### src/rtl/phase_sequencer_if.sv
// phase_sequencer_if: control/config inputs and phase/status outputs of the two-phase sequencer.
interface phase_sequencer_if #(
    parameter int CNT_W   = 8,
    parameter int BURST_W = 8
);
    logic               start;
    logic               stop;
    logic               cfg_we;
    logic [CNT_W-1:0]   cfg_high;
    logic [CNT_W-1:0]   cfg_gap;
    logic [BURST_W-1:0] burst_len;
    logic [1:0]         phase;
    logic               busy;
    logic               cycle_done;
    logic               cfg_err;
    modport master (
        output start, stop, cfg_we, cfg_high, cfg_gap, burst_len,
        input  phase, busy, cycle_done, cfg_err
    );
    modport slave (
        input  start, stop, cfg_we, cfg_high, cfg_gap, burst_len,
        output phase, busy, cycle_done, cfg_err
    );
endinterface

### src/rtl/phase_sequencer.sv
// phase_sequencer: two-phase non-overlapping clock sequencer with programmable high/gap time.
// Define PHASE_SEQ_BURST_EN to stop automatically after burst_len periods (0 = free-run).
module phase_sequencer #(
    parameter int CNT_W   = 8,
    parameter int BURST_W = 8
) (
    input  logic clk,
    input  logic rst,
    phase_sequencer_if.slave bus
);
    typedef enum logic [2:0] {IDLE, PH0, GAP0, PH1, GAP1} state_t;
    state_t           state, state_n;
    logic [CNT_W-1:0] cnt, cnt_n, high_r, gap_r;
    logic             stop_pend, stop_pend_n;
    logic [1:0]       phase_r;
    logic             busy_r, cd_r, err_r, cd_n;
    logic             accept, last, period_end, finish, burst_done;

`ifdef PHASE_SEQ_BURST_EN
    logic [BURST_W-1:0] burst_r, per_cnt;
    assign burst_done = burst_r != '0 && per_cnt == burst_r - 1'b1;
    always_ff @(posedge clk) begin
        if (rst) begin
            burst_r <= '0;
            per_cnt <= '0;
        end else if (accept) begin
            burst_r <= bus.burst_len;
            per_cnt <= '0;
        end else if (period_end) begin
            per_cnt <= per_cnt + 1'b1;
        end
    end
`else
    logic unused_burst;
    assign unused_burst = ^bus.burst_len;
    assign burst_done   = 1'b0;
`endif

    always_comb begin
        accept      = state == IDLE && bus.start && !bus.stop;
        last        = (state == PH0 || state == PH1) ? cnt == high_r - 1'b1 :
                      (state == GAP0 || state == GAP1) ? cnt == gap_r - 1'b1 : 1'b0;
        period_end  = state == GAP1 && last;
        finish      = period_end && (stop_pend || bus.stop || burst_done);
        state_n     = state == IDLE ? (accept ? PH0 : IDLE) :
                      !last         ? state :
                      state == PH0  ? GAP0 :
                      state == GAP0 ? PH1 :
                      state == PH1  ? GAP1 :
                      finish        ? IDLE : PH0;
        // every non-idle state change coincides with `last`, so the counter restarts there
        cnt_n       = (state == IDLE || last) ? '0 : cnt + 1'b1;
        stop_pend_n = state_n == IDLE ? 1'b0 : stop_pend | bus.stop;
        cd_n        = state_n == GAP1 && cnt_n == gap_r - 1'b1;
    end

    always_ff @(posedge clk) begin
        if (rst) begin
            state     <= IDLE;
            cnt       <= '0;
            high_r    <= CNT_W'(1);
            gap_r     <= CNT_W'(1);
            stop_pend <= 1'b0;
            phase_r   <= 2'b00;
            busy_r    <= 1'b0;
            cd_r      <= 1'b0;
            err_r     <= 1'b0;
        end else begin
            state     <= state_n;
            cnt       <= cnt_n;
            stop_pend <= stop_pend_n;
            if (bus.cfg_we && state == IDLE) begin
                high_r <= bus.cfg_high == '0 ? CNT_W'(1) : bus.cfg_high;
                gap_r  <= bus.cfg_gap == '0 ? CNT_W'(1) : bus.cfg_gap;
            end
            phase_r   <= {state_n == PH1, state_n == PH0};
            busy_r    <= state_n != IDLE;
            cd_r      <= cd_n;
            err_r     <= bus.cfg_we && state != IDLE;
        end
    end

    assign bus.phase      = phase_r;
    assign bus.busy       = busy_r;
    assign bus.cycle_done = cd_r;
    assign bus.cfg_err    = err_r;

    a_no_overlap: assert property (@(posedge clk) phase_r != 2'b11);
endmodule

### src/flat_wrapper.sv
// flat-port wrapper written by rule: the top's interface ports become plain ports
module phase_sequencer_flat 
#(
    parameter int CNT_W   = 8,
    parameter int BURST_W = 8
)
  (clk, rst, bus_start, bus_stop, bus_cfg_we, bus_cfg_high, bus_cfg_gap, bus_burst_len, bus_phase, bus_busy, bus_cycle_done, bus_cfg_err);
  phase_sequencer_if #(.CNT_W(CNT_W), .BURST_W(BURST_W)) bus_i ();
  input  logic clk;
  input  logic rst;
  input wire logic [$bits(bus_i.start)-1:0] bus_start;
  input wire logic [$bits(bus_i.stop)-1:0] bus_stop;
  input wire logic [$bits(bus_i.cfg_we)-1:0] bus_cfg_we;
  input wire logic [$bits(bus_i.cfg_high)-1:0] bus_cfg_high;
  input wire logic [$bits(bus_i.cfg_gap)-1:0] bus_cfg_gap;
  input wire logic [$bits(bus_i.burst_len)-1:0] bus_burst_len;
  output wire logic [$bits(bus_i.phase)-1:0] bus_phase;
  output wire logic [$bits(bus_i.busy)-1:0] bus_busy;
  output wire logic [$bits(bus_i.cycle_done)-1:0] bus_cycle_done;
  output wire logic [$bits(bus_i.cfg_err)-1:0] bus_cfg_err;
  assign bus_i.start = bus_start;
  assign bus_i.stop = bus_stop;
  assign bus_i.cfg_we = bus_cfg_we;
  assign bus_i.cfg_high = bus_cfg_high;
  assign bus_i.cfg_gap = bus_cfg_gap;
  assign bus_i.burst_len = bus_burst_len;
  assign bus_phase = bus_i.phase;
  assign bus_busy = bus_i.busy;
  assign bus_cycle_done = bus_i.cycle_done;
  assign bus_cfg_err = bus_i.cfg_err;
  phase_sequencer #(.CNT_W(CNT_W), .BURST_W(BURST_W)) u_core (.clk(clk), .rst(rst), .bus(bus_i));
endmodule
### config.mk
export PLATFORM = asap7
export DESIGN_NAME = phase_sequencer_flat
export DESIGN_NICKNAME = d
export VERILOG_FILES = /design/src/rtl/phase_sequencer_if.sv /design/src/rtl/phase_sequencer.sv /design/src/flat_wrapper.sv
export SDC_FILE = /design/constraint.sdc
export NUM_CORES = 1
export LEC_CHECK = 0
export ABC_AREA = 1
export BUFFER_PORTS_ARGS = -buffer_cell BUFx2_ASAP7_75t_R
export CORE_UTILIZATION = 65
export CORNER = WC
export CTS_CLUSTER_DIAMETER = 20
export DETAILED_ROUTE_END_ITERATION = 10
export PLACE_DENSITY = 0.95
export SLEW_MARGIN = 20
export SYNTH_ARGS = -nofsm -noshare
export SYNTH_HDL_FRONTEND = slang
export SYNTH_SLANG_ARGS = --single-unit
### constraint.sdc
# times in ps, capacitances in fF
create_clock -name clk -period 1000 [get_ports clk]
set_input_delay 150 -clock clk [delete_from_list [all_inputs] [get_ports clk]]
set_output_delay 150 -clock clk [all_outputs]
set_load 0.5 [all_outputs]
Word level (Yosys, flattened, before mapping)
Cells that the tools add are included.

cells by class
  bitwise logic cells = 1
  div/mod/pow operators = 0
  order comparisons = 0
  shift operators = 0
  reduce and logical (&&, ||, !) cells = 19
  add/sub/neg operators = 3
  eq/ne operators = 10
  multipliers = 0
  mux-type cells = 12

operators with widths
  kind                                                  count
  equality test 8 bit                                   3
  two-way mux 8 bit                                     3
  zero test 8 bit                                       2
  subtractor 8 x 1 -> 8 bit (second input constant)     2
  two-way mux 3 bit                                     5
  equality test 3 x 2 -> 1 bit (second input constant)  3
  adder 8 x 1 -> 8 bit (second input constant)          1
  logical AND 1 bit                                     7
  equality test 3 x 1 -> 1 bit (second input constant)  2
  equality test 3 bit (second input constant)           2
  zero test 3 bit                                       2
  nonzero test 3 bit                                    2
  logical OR 1 bit                                      4
  two-way mux 1 bit                                     4
  OR reduction 2 bit                                    1
  zero test 1 bit                                       1
  OR 1 bit                                              1

word-level totals
  output and inout bits = 5
  bits of input ports = 29
  bits in registers = 33
  ROM bits = 0
  logic and storage cells = 54
  memory bits (writable) = 0
  bits in latches = 0
  memories = 0

Logic depth before layout (Yosys ltp)
Gate-level depths: netlist of run 1.

  depth in word-level cells = 14
  gate-level depth with buffers = 16
  mapped depth without buffers = 16

Worst setup path after synthesis of run 1
Ideal clock, no wire load.

  kind = reg-to-reg
  start point = reg u_core.gap_r[0]
  end point = reg u_core.cd_r (netlist: u_core.bus.cycle_done)
  path slack = 408.6 ps
  stages on the path, launching flop included = 14
  setup time = 29.2 ps
  clock period less this slack = 591.4 ps
  required time = 970.8 ps
  arrival time = 562.2 ps
  buffers on the path = 0
  cell sequence = DFFHQNx1 -> NAND2x2 -> NOR2x2 -> AND2x4 -> XNOR2x1 -> XOR2x2 -> NOR2x2 -> NAND2x2 -> NAND3x2 -> NOR2x1 -> AO21x1 -> NOR2x1 -> NAND2x1 -> NOR2x2

on the way
  longest elaborated chain between the ends = 14
  elaborated cells between the ends (all ways) = 17
  classes of those cells = add/sub: 1; eq/ne: 3; mux: 9; reduce/logical: 4

RTL lines
  item                           line                                          text
  start: declaration             phase_sequencer.sv:13                         logic [CNT_W-1:0] cnt, cnt_n, high_r, gap_r;
  start signal: assignment       phase_sequencer.sv:74                         gap_r <= bus.cfg_gap == '0 ? CNT_W'(1) : bus.cfg_gap;
  subtractor 8 x 1 -> 8 bit (*)  phase_sequencer.sv:42, phase_sequencer.sv:54
  equality test 8 bit            phase_sequencer.sv:42                         (state == GAP0 || state == GAP1) ? cnt == gap_r - 1'b1 : 1'b0;
  two-way mux 1 bit              phase_sequencer.sv:42
  two-way mux 1 bit              phase_sequencer.sv:41                         last = (state == PH0 || state == PH1) ? cnt == high_r - 1'b1 :
  logical AND 1 bit              phase_sequencer.sv:43                         period_end = state == GAP1 && last;
  logical AND 1 bit              phase_sequencer.sv:44                         finish = period_end && (stop_pend || bus.stop || burst_done);
  two-way mux 1 bit              phase_sequencer.sv:50                         finish ? IDLE : PH0;
  two-way mux 3 bit              phase_sequencer.sv:49                         state == PH1 ? GAP1 :
  two-way mux 3 bit              phase_sequencer.sv:48                         state == GAP0 ? PH1 :
  two-way mux 3 bit              phase_sequencer.sv:47                         state == PH0 ? GAP0 :
  two-way mux 3 bit              phase_sequencer.sv:46                         !last ? state :
  two-way mux 3 bit              phase_sequencer.sv:45                         state_n = state == IDLE ? (accept ? PH0 : IDLE) :
  equality test 3 bit            phase_sequencer.sv:54                         cd_n = state_n == GAP1 && cnt_n == gap_r - 1'b1;
  logical AND 1 bit (*)          phase_sequencer.sv:54
  end signal: assignment         phase_sequencer.sv:78                         cd_r <= cd_n;
  end: declaration               phase_sequencer.sv:16                         logic busy_r, cd_r, err_r, cd_n;

Mark *: on every way between the ends. The rest lies on a longest branch, timed or not.
A chain may end at the register's enable or synchronous reset.

Worst setup path in the final report of run 1
  start point = reg u_core.high_r[0]
  end point = reg u_core.cd_r (netlist: u_core.bus.cycle_done)

on the way
  longest elaborated chain between the ends = 13
  elaborated cells between the ends (all ways) = 16
  classes of those cells = add/sub: 1; eq/ne: 3; mux: 8; reduce/logical: 4

RTL lines
  item                           line                   text
  start: declaration             phase_sequencer.sv:13
  start signal: assignment       phase_sequencer.sv:73  high_r <= bus.cfg_high == '0 ? CNT_W'(1) : bus.cfg_high;
  subtractor 8 x 1 -> 8 bit (*)  phase_sequencer.sv:41
  equality test 8 bit (*)        phase_sequencer.sv:41
  two-way mux 1 bit (*)          phase_sequencer.sv:41
  logical AND 1 bit              phase_sequencer.sv:43
  logical AND 1 bit              phase_sequencer.sv:44
  two-way mux 1 bit              phase_sequencer.sv:50
  two-way mux 3 bit              phase_sequencer.sv:49
  two-way mux 3 bit              phase_sequencer.sv:48
  two-way mux 3 bit              phase_sequencer.sv:47
  two-way mux 3 bit              phase_sequencer.sv:46
  two-way mux 3 bit              phase_sequencer.sv:45
  equality test 3 bit            phase_sequencer.sv:54
  logical AND 1 bit (*)          phase_sequencer.sv:54

Marks and branches as above.

==> metrics.md, run 1 <==
| Metric | Value |
|---|---|
| Status | completed |
| VDD IR max | 716 µV |
| Routed wire length per instance | 1.63 µm |
| Crit share post-route | 0.659 |
| Root Buffer Master | BUFx2 |
| Buffer count from post-CTS setup fixing | 0 |
| Area Growth Syn to Fin | 8.57% |
| First-pass GRT wire length | 1150 µm |
| Die Span X | 10.1 µm |
| Critical path fanouts, max | 9 |
| Net Sw Frac | 0.332 |
| Sequential fraction of the synthesis area | 0.227 |
| Comb pwr share | 0.328 |
| Max-cap violations | 0 |
| Netlist cell types | 29 |
| CTS Hold Bufs | 0 |
| Detail Route Antenna Nets | 0 |
| Slew HR | 0.552 |
| CP Data Required Time | 1058 ps |
| Std-Cell Rows | 29 |
| Post-CTS Resized | 0 |
| CTS tree | built |
| Routed WL | 697 µm |
| Fin. max-slew vios | 0 |
| Final setup vio count | 0 |
| Largest net degree at the start of global routing | 22 |
| Final TNS setup | 0 ps |
| Synth Warn # | 1 |
| CTS H-tree depth | 2 |
| Synth area leader | DFFHQNx1 |
| Area share of the largest cell type after synthesis | 0.227 |
| Mapped Cells | 351 |
| GP Congestion | 0.581 |
| CTS Buf Count | 5 |
| Vias | 2742 |
| Core area | 63.0 µm² |
| Worst Setup Path Type | reg -> reg |
| CP endpoint kind | flip-flop |
| Leak | 524 nW |
| Worst setup margin | 341 ps |
| Fillers | 282 |
| Initial core utilization | 0.672 |
| Ports | 34 |
| Arr. time, crit path | 718 ps |
| Share of power burned in registers | 0.370 |
| F_max | 1.52 GHz |
| Synthesized area per cell | 0.121 µm² |
| Hold Crit Class | in -> reg |
| Gr ovfl total | 0 |
| PortBufs | 25 |
| Cell Int Power | 0.0652 mW |
| Reg clk slew, reported paths | 55 ps |
| Pwr dens | 2140 nW/µm² |
| RSZ-0062 raised after global routing | no |
| Core Util, Final | 0.730 |
| Die Area | 101 µm² |
| Worst slew pin tran | 143 ps |
| #FFs+latches synth | 33 |
| Mapped cell area | 42.4 µm² |
| Total GRT Usage | 0.0897 |
| Sw Pwr | 0.0327 mW |
| Iteration-0 DRC Markers | 27 |
| Fraction of layout cells with a size suffix above 1 | 0.319 |
| Clock share of power | 0.302 |
| Vias in the first global route | 2651 |
| Pre-CTS setup slack | 356 ps |
| Drt drc | 0 |
| Vias/cell | 6.41 |
| Post-synth net total | 380 |
| Main area contributors after synthesis | DFFHQNx1, NAND2x1, XOR2x2 |
| DRT Pass-1 Iters | 4 |
| Period minus WS final | 659 ps |
| Bufs on Longest Clock Path | 2 |
| Diodes inserted | 0 |
| Clk sinks | 33 |
| Final hold vios | 0 |
| Clock Latency Late Sink | 78 ps |
| CP startpoint kind | flip-flop |
| Die Y | 10.1 µm |
| Fin nets | 398 |
| Post-Route Skew | 7.71 ps |
| HPWL after DPL | 565 µm |
| Overall power | 0.0984 mW |
==> sequential cells by signal, summed over array words and instances (netlist names) <==
register,cells
u_core.bus.busy,1
u_core.bus.cfg_err,1
u_core.bus.cycle_done,1
u_core.bus.phase,2
u_core.cnt,8
u_core.gap_r,8
u_core.high_r,8
u_core.state,3
u_core.stop_pend,1
==> path summary, 6_finish.rpt <==
check        cells after the start             start                    end  slack, ps
max reg2reg                     12  u_core.high_r[0]  u_core.bus.cycle_done        341
min                              2        bus_cfg_we     u_core.bus.cfg_err         89
max                             12  u_core.high_r[0]  u_core.bus.cycle_done        341
min reg2reg                      2  u_core.stop_pend       u_core.stop_pend        101
==> synth_stat cells, drive strengths merged <==
master / n
AND2: 11
AND3: 10
AO21: 6
AOI21: 17
AOI22: 1
BUF: 17
DFFHQN: 33
INV: 55
NAND2: 52
NAND3: 20
NOR2: 43
NOR3: 7
OA21: 20
OA211: 4
OAI21: 23
OR3: 4
OR5: 2
XNOR2: 3
XOR2: 23
==> metrics by stage <==
step	hold WS (ps)	instances	instance area (µm²)
after floorplan	99.3	351	42.4
after global placement	102	418	44.5
after detailed placement	102	418	44.5
after CTS	88.0	426	45.7
after global routing	84.4	428	46.0
final	89.4	428	46.0
==> critical path, stage by stage, from the launching register on <==
cell	delay, ps
DFFHQNx1	141
NAND3x2	87
NOR2x2	50
AOI21x1	29
NOR2x1	27
XOR2x2	60
NAND3x2	28
NAND3x2	63
NOR2x1	48
AO21x1	42
NOR2x1	19
NAND2x1	21
NOR2x2	17
==> per-layer routing <==
metal / wire length [µm] / vias to the layer above / GRT usage
M1: - / 1129 / -
M2: 249 / 1474 / 0.187
M3: 369 / 121 / 0.196
M4: 60 / 18 / 0.0255
M5: 16 / 0 / 0.0232
M6: 0 / 0 / 0
M7: 0 / - / 0
==> power by group through the flow <==
| stage | Clock [mW] | Combinational, mW | Sequential (mW) |
|---|---|---|---|
| 2_1_floorplan | 0 | 0.0305 | 0.0363 |
| 3_3_place_gp | 0 | 0.0312 | 0.0376 |
| 3_5_place_dp | 0 | 0.0317 | 0.0377 |
| 4_1_cts | 0.0300 | 0.0319 | 0.0364 |
| 5_1_grt | 0.0309 | 0.0337 | 0.0366 |
| 6_report | 0.0298 | 0.0323 | 0.0364 |
==> layout make-up <==
| cell class | instances | area (µm²) | area share |
|---|---|---|---|
| Tap cell | 58 | 1.69 | 0.0368 |
| Inverter | 55 | 2.41 | 0.0523 |
| Multi-Input combinational cell | 246 | 28.9 | 0.628 |
| Sequential cell | 33 | 9.62 | 0.209 |
| Clock buffer | 8 | 1.21 | 0.0263 |
| Timing Repair Buffer | 28 | 2.16 | 0.0469 |
==> kinds of logic after synthesis <==
logic type      synth area share
simple gates               0.397
flops                      0.227
xor+xnor                  0.0995
buf+inv                   0.0905
compound gates             0.186
==> placed cells by master (no fill, tap or decap), types with 12 or more instances in the layout <==
cell type / netlist / layout
INVx1: 55 / 55
NAND2x1: 46 / 46
DFFHQNx1: 33 / 33
NOR2x1: 31 / 31
BUFx2: 14 / 31
OAI21x1: 23 / 23
XOR2x2: 21 / 21
OA21x2: 20 / 20
AOI21x1: 17 / 17
NAND3x1: 16 / 16
NOR2x2: 12 / 12
Power figures use the tool's default switching activity.
==> inputs of run 2 (changes only) <==
- ABC_AREA: 1 -> 0
- CORE_UTILIZATION: 65 -> 53
- PLACE_DENSITY: 0.95 -> 0.87
- clock period: 1000 -> 530 ps (I/O delays scaled with it)
==> metrics.md, run 2 <==
| Metric | Value |
|---|---|
| Status | complete, but fails checks (was completed) |
| Failing checks | negative setup slack |
| Max-cap violations | 0 (unchanged) |
| Dpl cells | 369 (was 418) |
| Synth Warn # | 1 (unchanged) |
| Commonest non-fill, non-tap cell in the layout | BUFx2 (was INVx1) |
| Initial core utilization | 0.538 (was 0.672) |
| Diodes inserted | 0 (unchanged) |
| Worst setup margin | -36.5 ps (was 341 ps) |
| Mapped cell area | 33.2 µm² (was 42.4 µm²) |
| Commonest non-fill, non-tap cells in the layout | BUFx2, DFFHQNx1, NAND2x1 (was INVx1, NAND2x1, DFFHQNx1) |
| Slew HR | 0.666 (was 0.552) |
| Hold Crit Class | in -> reg (unchanged) |
| Most common cell in the netlist | DFFHQNx1 (was INVx1) |
| WL M2 | 230 µm (was 249 µm) |
| Ports | 34 (unchanged) |
| CP startpoint kind | flip-flop (unchanged) |
| Leak | 536 nW (was 524 nW) |
| M4 WL | 68 µm (was 60 µm) |
| Vias/cell | 6.32 (was 6.41) |
| Vias | 2465 (was 2742) |
| #FFs+latches synth | 33 (unchanged) |
| Fin. max-slew vios | 0 (unchanged) |
| HPWL after DPL | 500 µm (was 565 µm) |
| Critical path fanouts, max | 5 (was 9) |
| Worst Setup Path Type | reg -> reg (unchanged) |
| CTS H-tree depth | 2 (unchanged) |
| Share of async-settable or async-resettable flops after synthesis | 0 (unchanged) |
| Post-Route Skew | 7.56 ps (was 7.71 ps) |
| Final TNS setup | -70.9 ps (was 0 ps) |
| Area share of the largest cell type after synthesis | 0.289 (was 0.227) |
| Synth cell count leaders | DFFHQNx1, NAND2x1, INVx1 (was INVx1, NAND2x1, DFFHQNx1) |
| Final hold vios | 0 (unchanged) |
| Synthesized area per cell | 0.128 µm² (was 0.121 µm²) |
| CTS Hold Bufs | 0 (unchanged) |
| Detail Route Antenna Nets | 0 (unchanged) |
| Largest net degree at the start of global routing | 16 (was 22) |
| Die Area | 98.4 µm² (was 101 µm²) |
| Fillers | 291 (was 282) |
| Pwr dens | 4170 nW/µm² (was 2140 nW/µm²) |
| Clk sinks | 33 (unchanged) |
| RSZ-0062 raised after global routing | yes (was no) |
| Fraction of layout cells with a size suffix above 1 | 0.554 (was 0.319) |
| Reg clk slew, reported paths | 50 ps (was 55 ps) |
| CP endpoint kind | flip-flop (unchanged) |
| Vias in the first global route | 2363 (was 2651) |
| Main area contributors after synthesis | DFFHQNx1, XNOR2x2, NAND2x1 (was DFFHQNx1, NAND2x1, XOR2x2) |
| Drt drc | 0 (unchanged) |
| Core area | 61.7 µm² (was 63.0 µm²) |
| Die Span X | 9.92 µm (was 10.1 µm) |
| Post-synth net total | 289 (was 380) |
| Worst slew pin tran | 107 ps (was 143 ps) |
| Std-Cell Rows | 29 (unchanged) |
| Gr ovfl total | 0 (unchanged) |
| Hold_sp | rst (was bus_cfg_we) |
| CTS tree | built (unchanged) |
| Biggest regs | u_core.cnt (8), u_core.gap_r (8), u_core.high_r (8) (unchanged) |
| Crit share post-route | 1.07 (was 0.659) |
| Fin nets | 361 (was 398) |
| PortBufs | 25 (unchanged) |
| Top_reg_cell synth | DFFHQNx1 (unchanged) |
| Final setup vio count | 4 (was 0) |
| Routed WL | 652 µm (was 697 µm) |
| Routed wire length per instance | 1.67 µm (was 1.63 µm) |
| M3 routed WL | 342 µm (was 369 µm) |
| Sequential fraction of the synthesis area | 0.289 (was 0.227) |
| CTS Buf Count | 5 (unchanged) |
| Arr. time, crit path | 622 ps (was 718 ps) |
| Root Buffer Master | BUFx2 (unchanged) |
| DRT Pass-1 Iters | 4 (unchanged) |
| Iteration-0 DRC Markers | 33 (was 27) |
| Die Y | 9.92 µm (was 10.1 µm) |
| Mapped Cells | 260 (was 351) |
| Bufs on Longest Clock Path | 2 (unchanged) |
| Total GRT Usage | 0.0819 (was 0.0897) |
| Synth area leader | DFFHQNx1 (unchanged) |
| First-pass GRT wire length | 1030 µm (was 1150 µm) |
| VDD IR max | 1610 µV (was 716 µV) |
| Area Growth Syn to Fin | 23.7% (was 8.57%) |
| Worst Setup SP | u_core.cnt[3] (was u_core.high_r[0]) |
| R2R Path Start | u_core.cnt[3] (was u_core.high_r[0]) |
| Netlist cell types | 34 (was 29) |
| F_max | 1.77 GHz (was 1.52 GHz) |
| Clock Latency Late Sink | 78 ps (about the same) |
| Pre-CTS setup slack | -50.4 ps (was 356 ps) |
| Period minus WS final | 566 ps (was 659 ps) |
| GP Congestion | 0.550 (was 0.581) |
| CP Data Required Time | 586 ps (was 1058 ps) |
| Fin cells | 390 (was 428) |
==> run 2: cell count changes in the layout (fill, tap and decap cells not counted), moves of 19 or more <==
cell	before	now
INVx1	55	23
NOR2x1	31	5
NAND2x1	46	25
OAI21x1	23	4
BUFx2	31	82
XNOR2x2	2	22
==> run 2: per-stage QoR <==
step                      utilization  hold slack [ps]  power (mW)  cell area, µm²
after detailed placement        0.628              105       0.125            38.8
final                           0.666             22.0       0.171            41.1
after floorplan                     -             74.8       0.115            33.4
after global placement          0.628              101       0.124            38.8
after global routing            0.666             17.3       0.176            41.1
after CTS                       0.656             21.9       0.170            40.5
==> run 2: cell families (layout without fill, tap and decap cells) <==
| group | Yosys count | count (layout) | synth area share |
|---|---|---|---|
| compound gates | 48 | 49 | 0.170 |
| xor+xnor | 37 | 37 | 0.180 |
| simple gates | 94 | 94 | 0.268 |
| flops | 33 | 33 | 0.289 |
| buf+inv | 48 | 119 | 0.0925 |
==> run 2: critical path: stages (launching register included) <==
cell      delay (ps)
DFFHQNx1         113
XOR2x2            63
XNOR2x2           52
OA211x2           53
AND4x2            38
AOI22x1           38
AND3x1            51
XNOR2x2           37
AND4x1            45
AND4x2            52
==> run 2: worst paths after layout <==
kind | end | slack (ps) | depth (start not counted)
worst min register to register | u_core.stop_pend | 105 | 2
worst max-delay path | u_core.bus.cycle_done | -36 | 9
worst max register to register | u_core.bus.cycle_done | -36 | 9
worst min-delay path | u_core.state[2] | 22 | 2
==> run 2: report_power, final <==
group | switching [mW] | internal [mW]
logic | 0.0242 | 0.0334
clock network | 0.0201 | 0.0250
registers | 0.00415 | 0.0639
==> run 2: layer usage <==
metal  up-vias  GRT usage  share of wire
M7           -          0              0
M6           0          0              0
M5           0     0.0168          0.015
M4          15     0.0339           0.10
M3         148      0.179           0.52
M2        1292      0.165           0.35
M1        1010          -              -
==> run 2: repair_timing <==
| action | CTS | global route |
|---|---|---|
| endpoints found under the setup margin | 5 | 4 |
| gates resized for setup | 9 | 2 |
| setup buffers | 5 | 8 |
| gates cloned | 1 | 0 |
| pin swaps | 12 | 6 |
==> run 2: cell type report <==
class                   instances  area, µm²  area share
inverters                      23       1.01      0.0245
repair buffers                 89       6.78       0.165
multi-input cells             180       21.1       0.513
flip-flops and latches         33       9.62       0.234
well taps                      58       1.69      0.0411
clock buffers                   7      0.919      0.0223
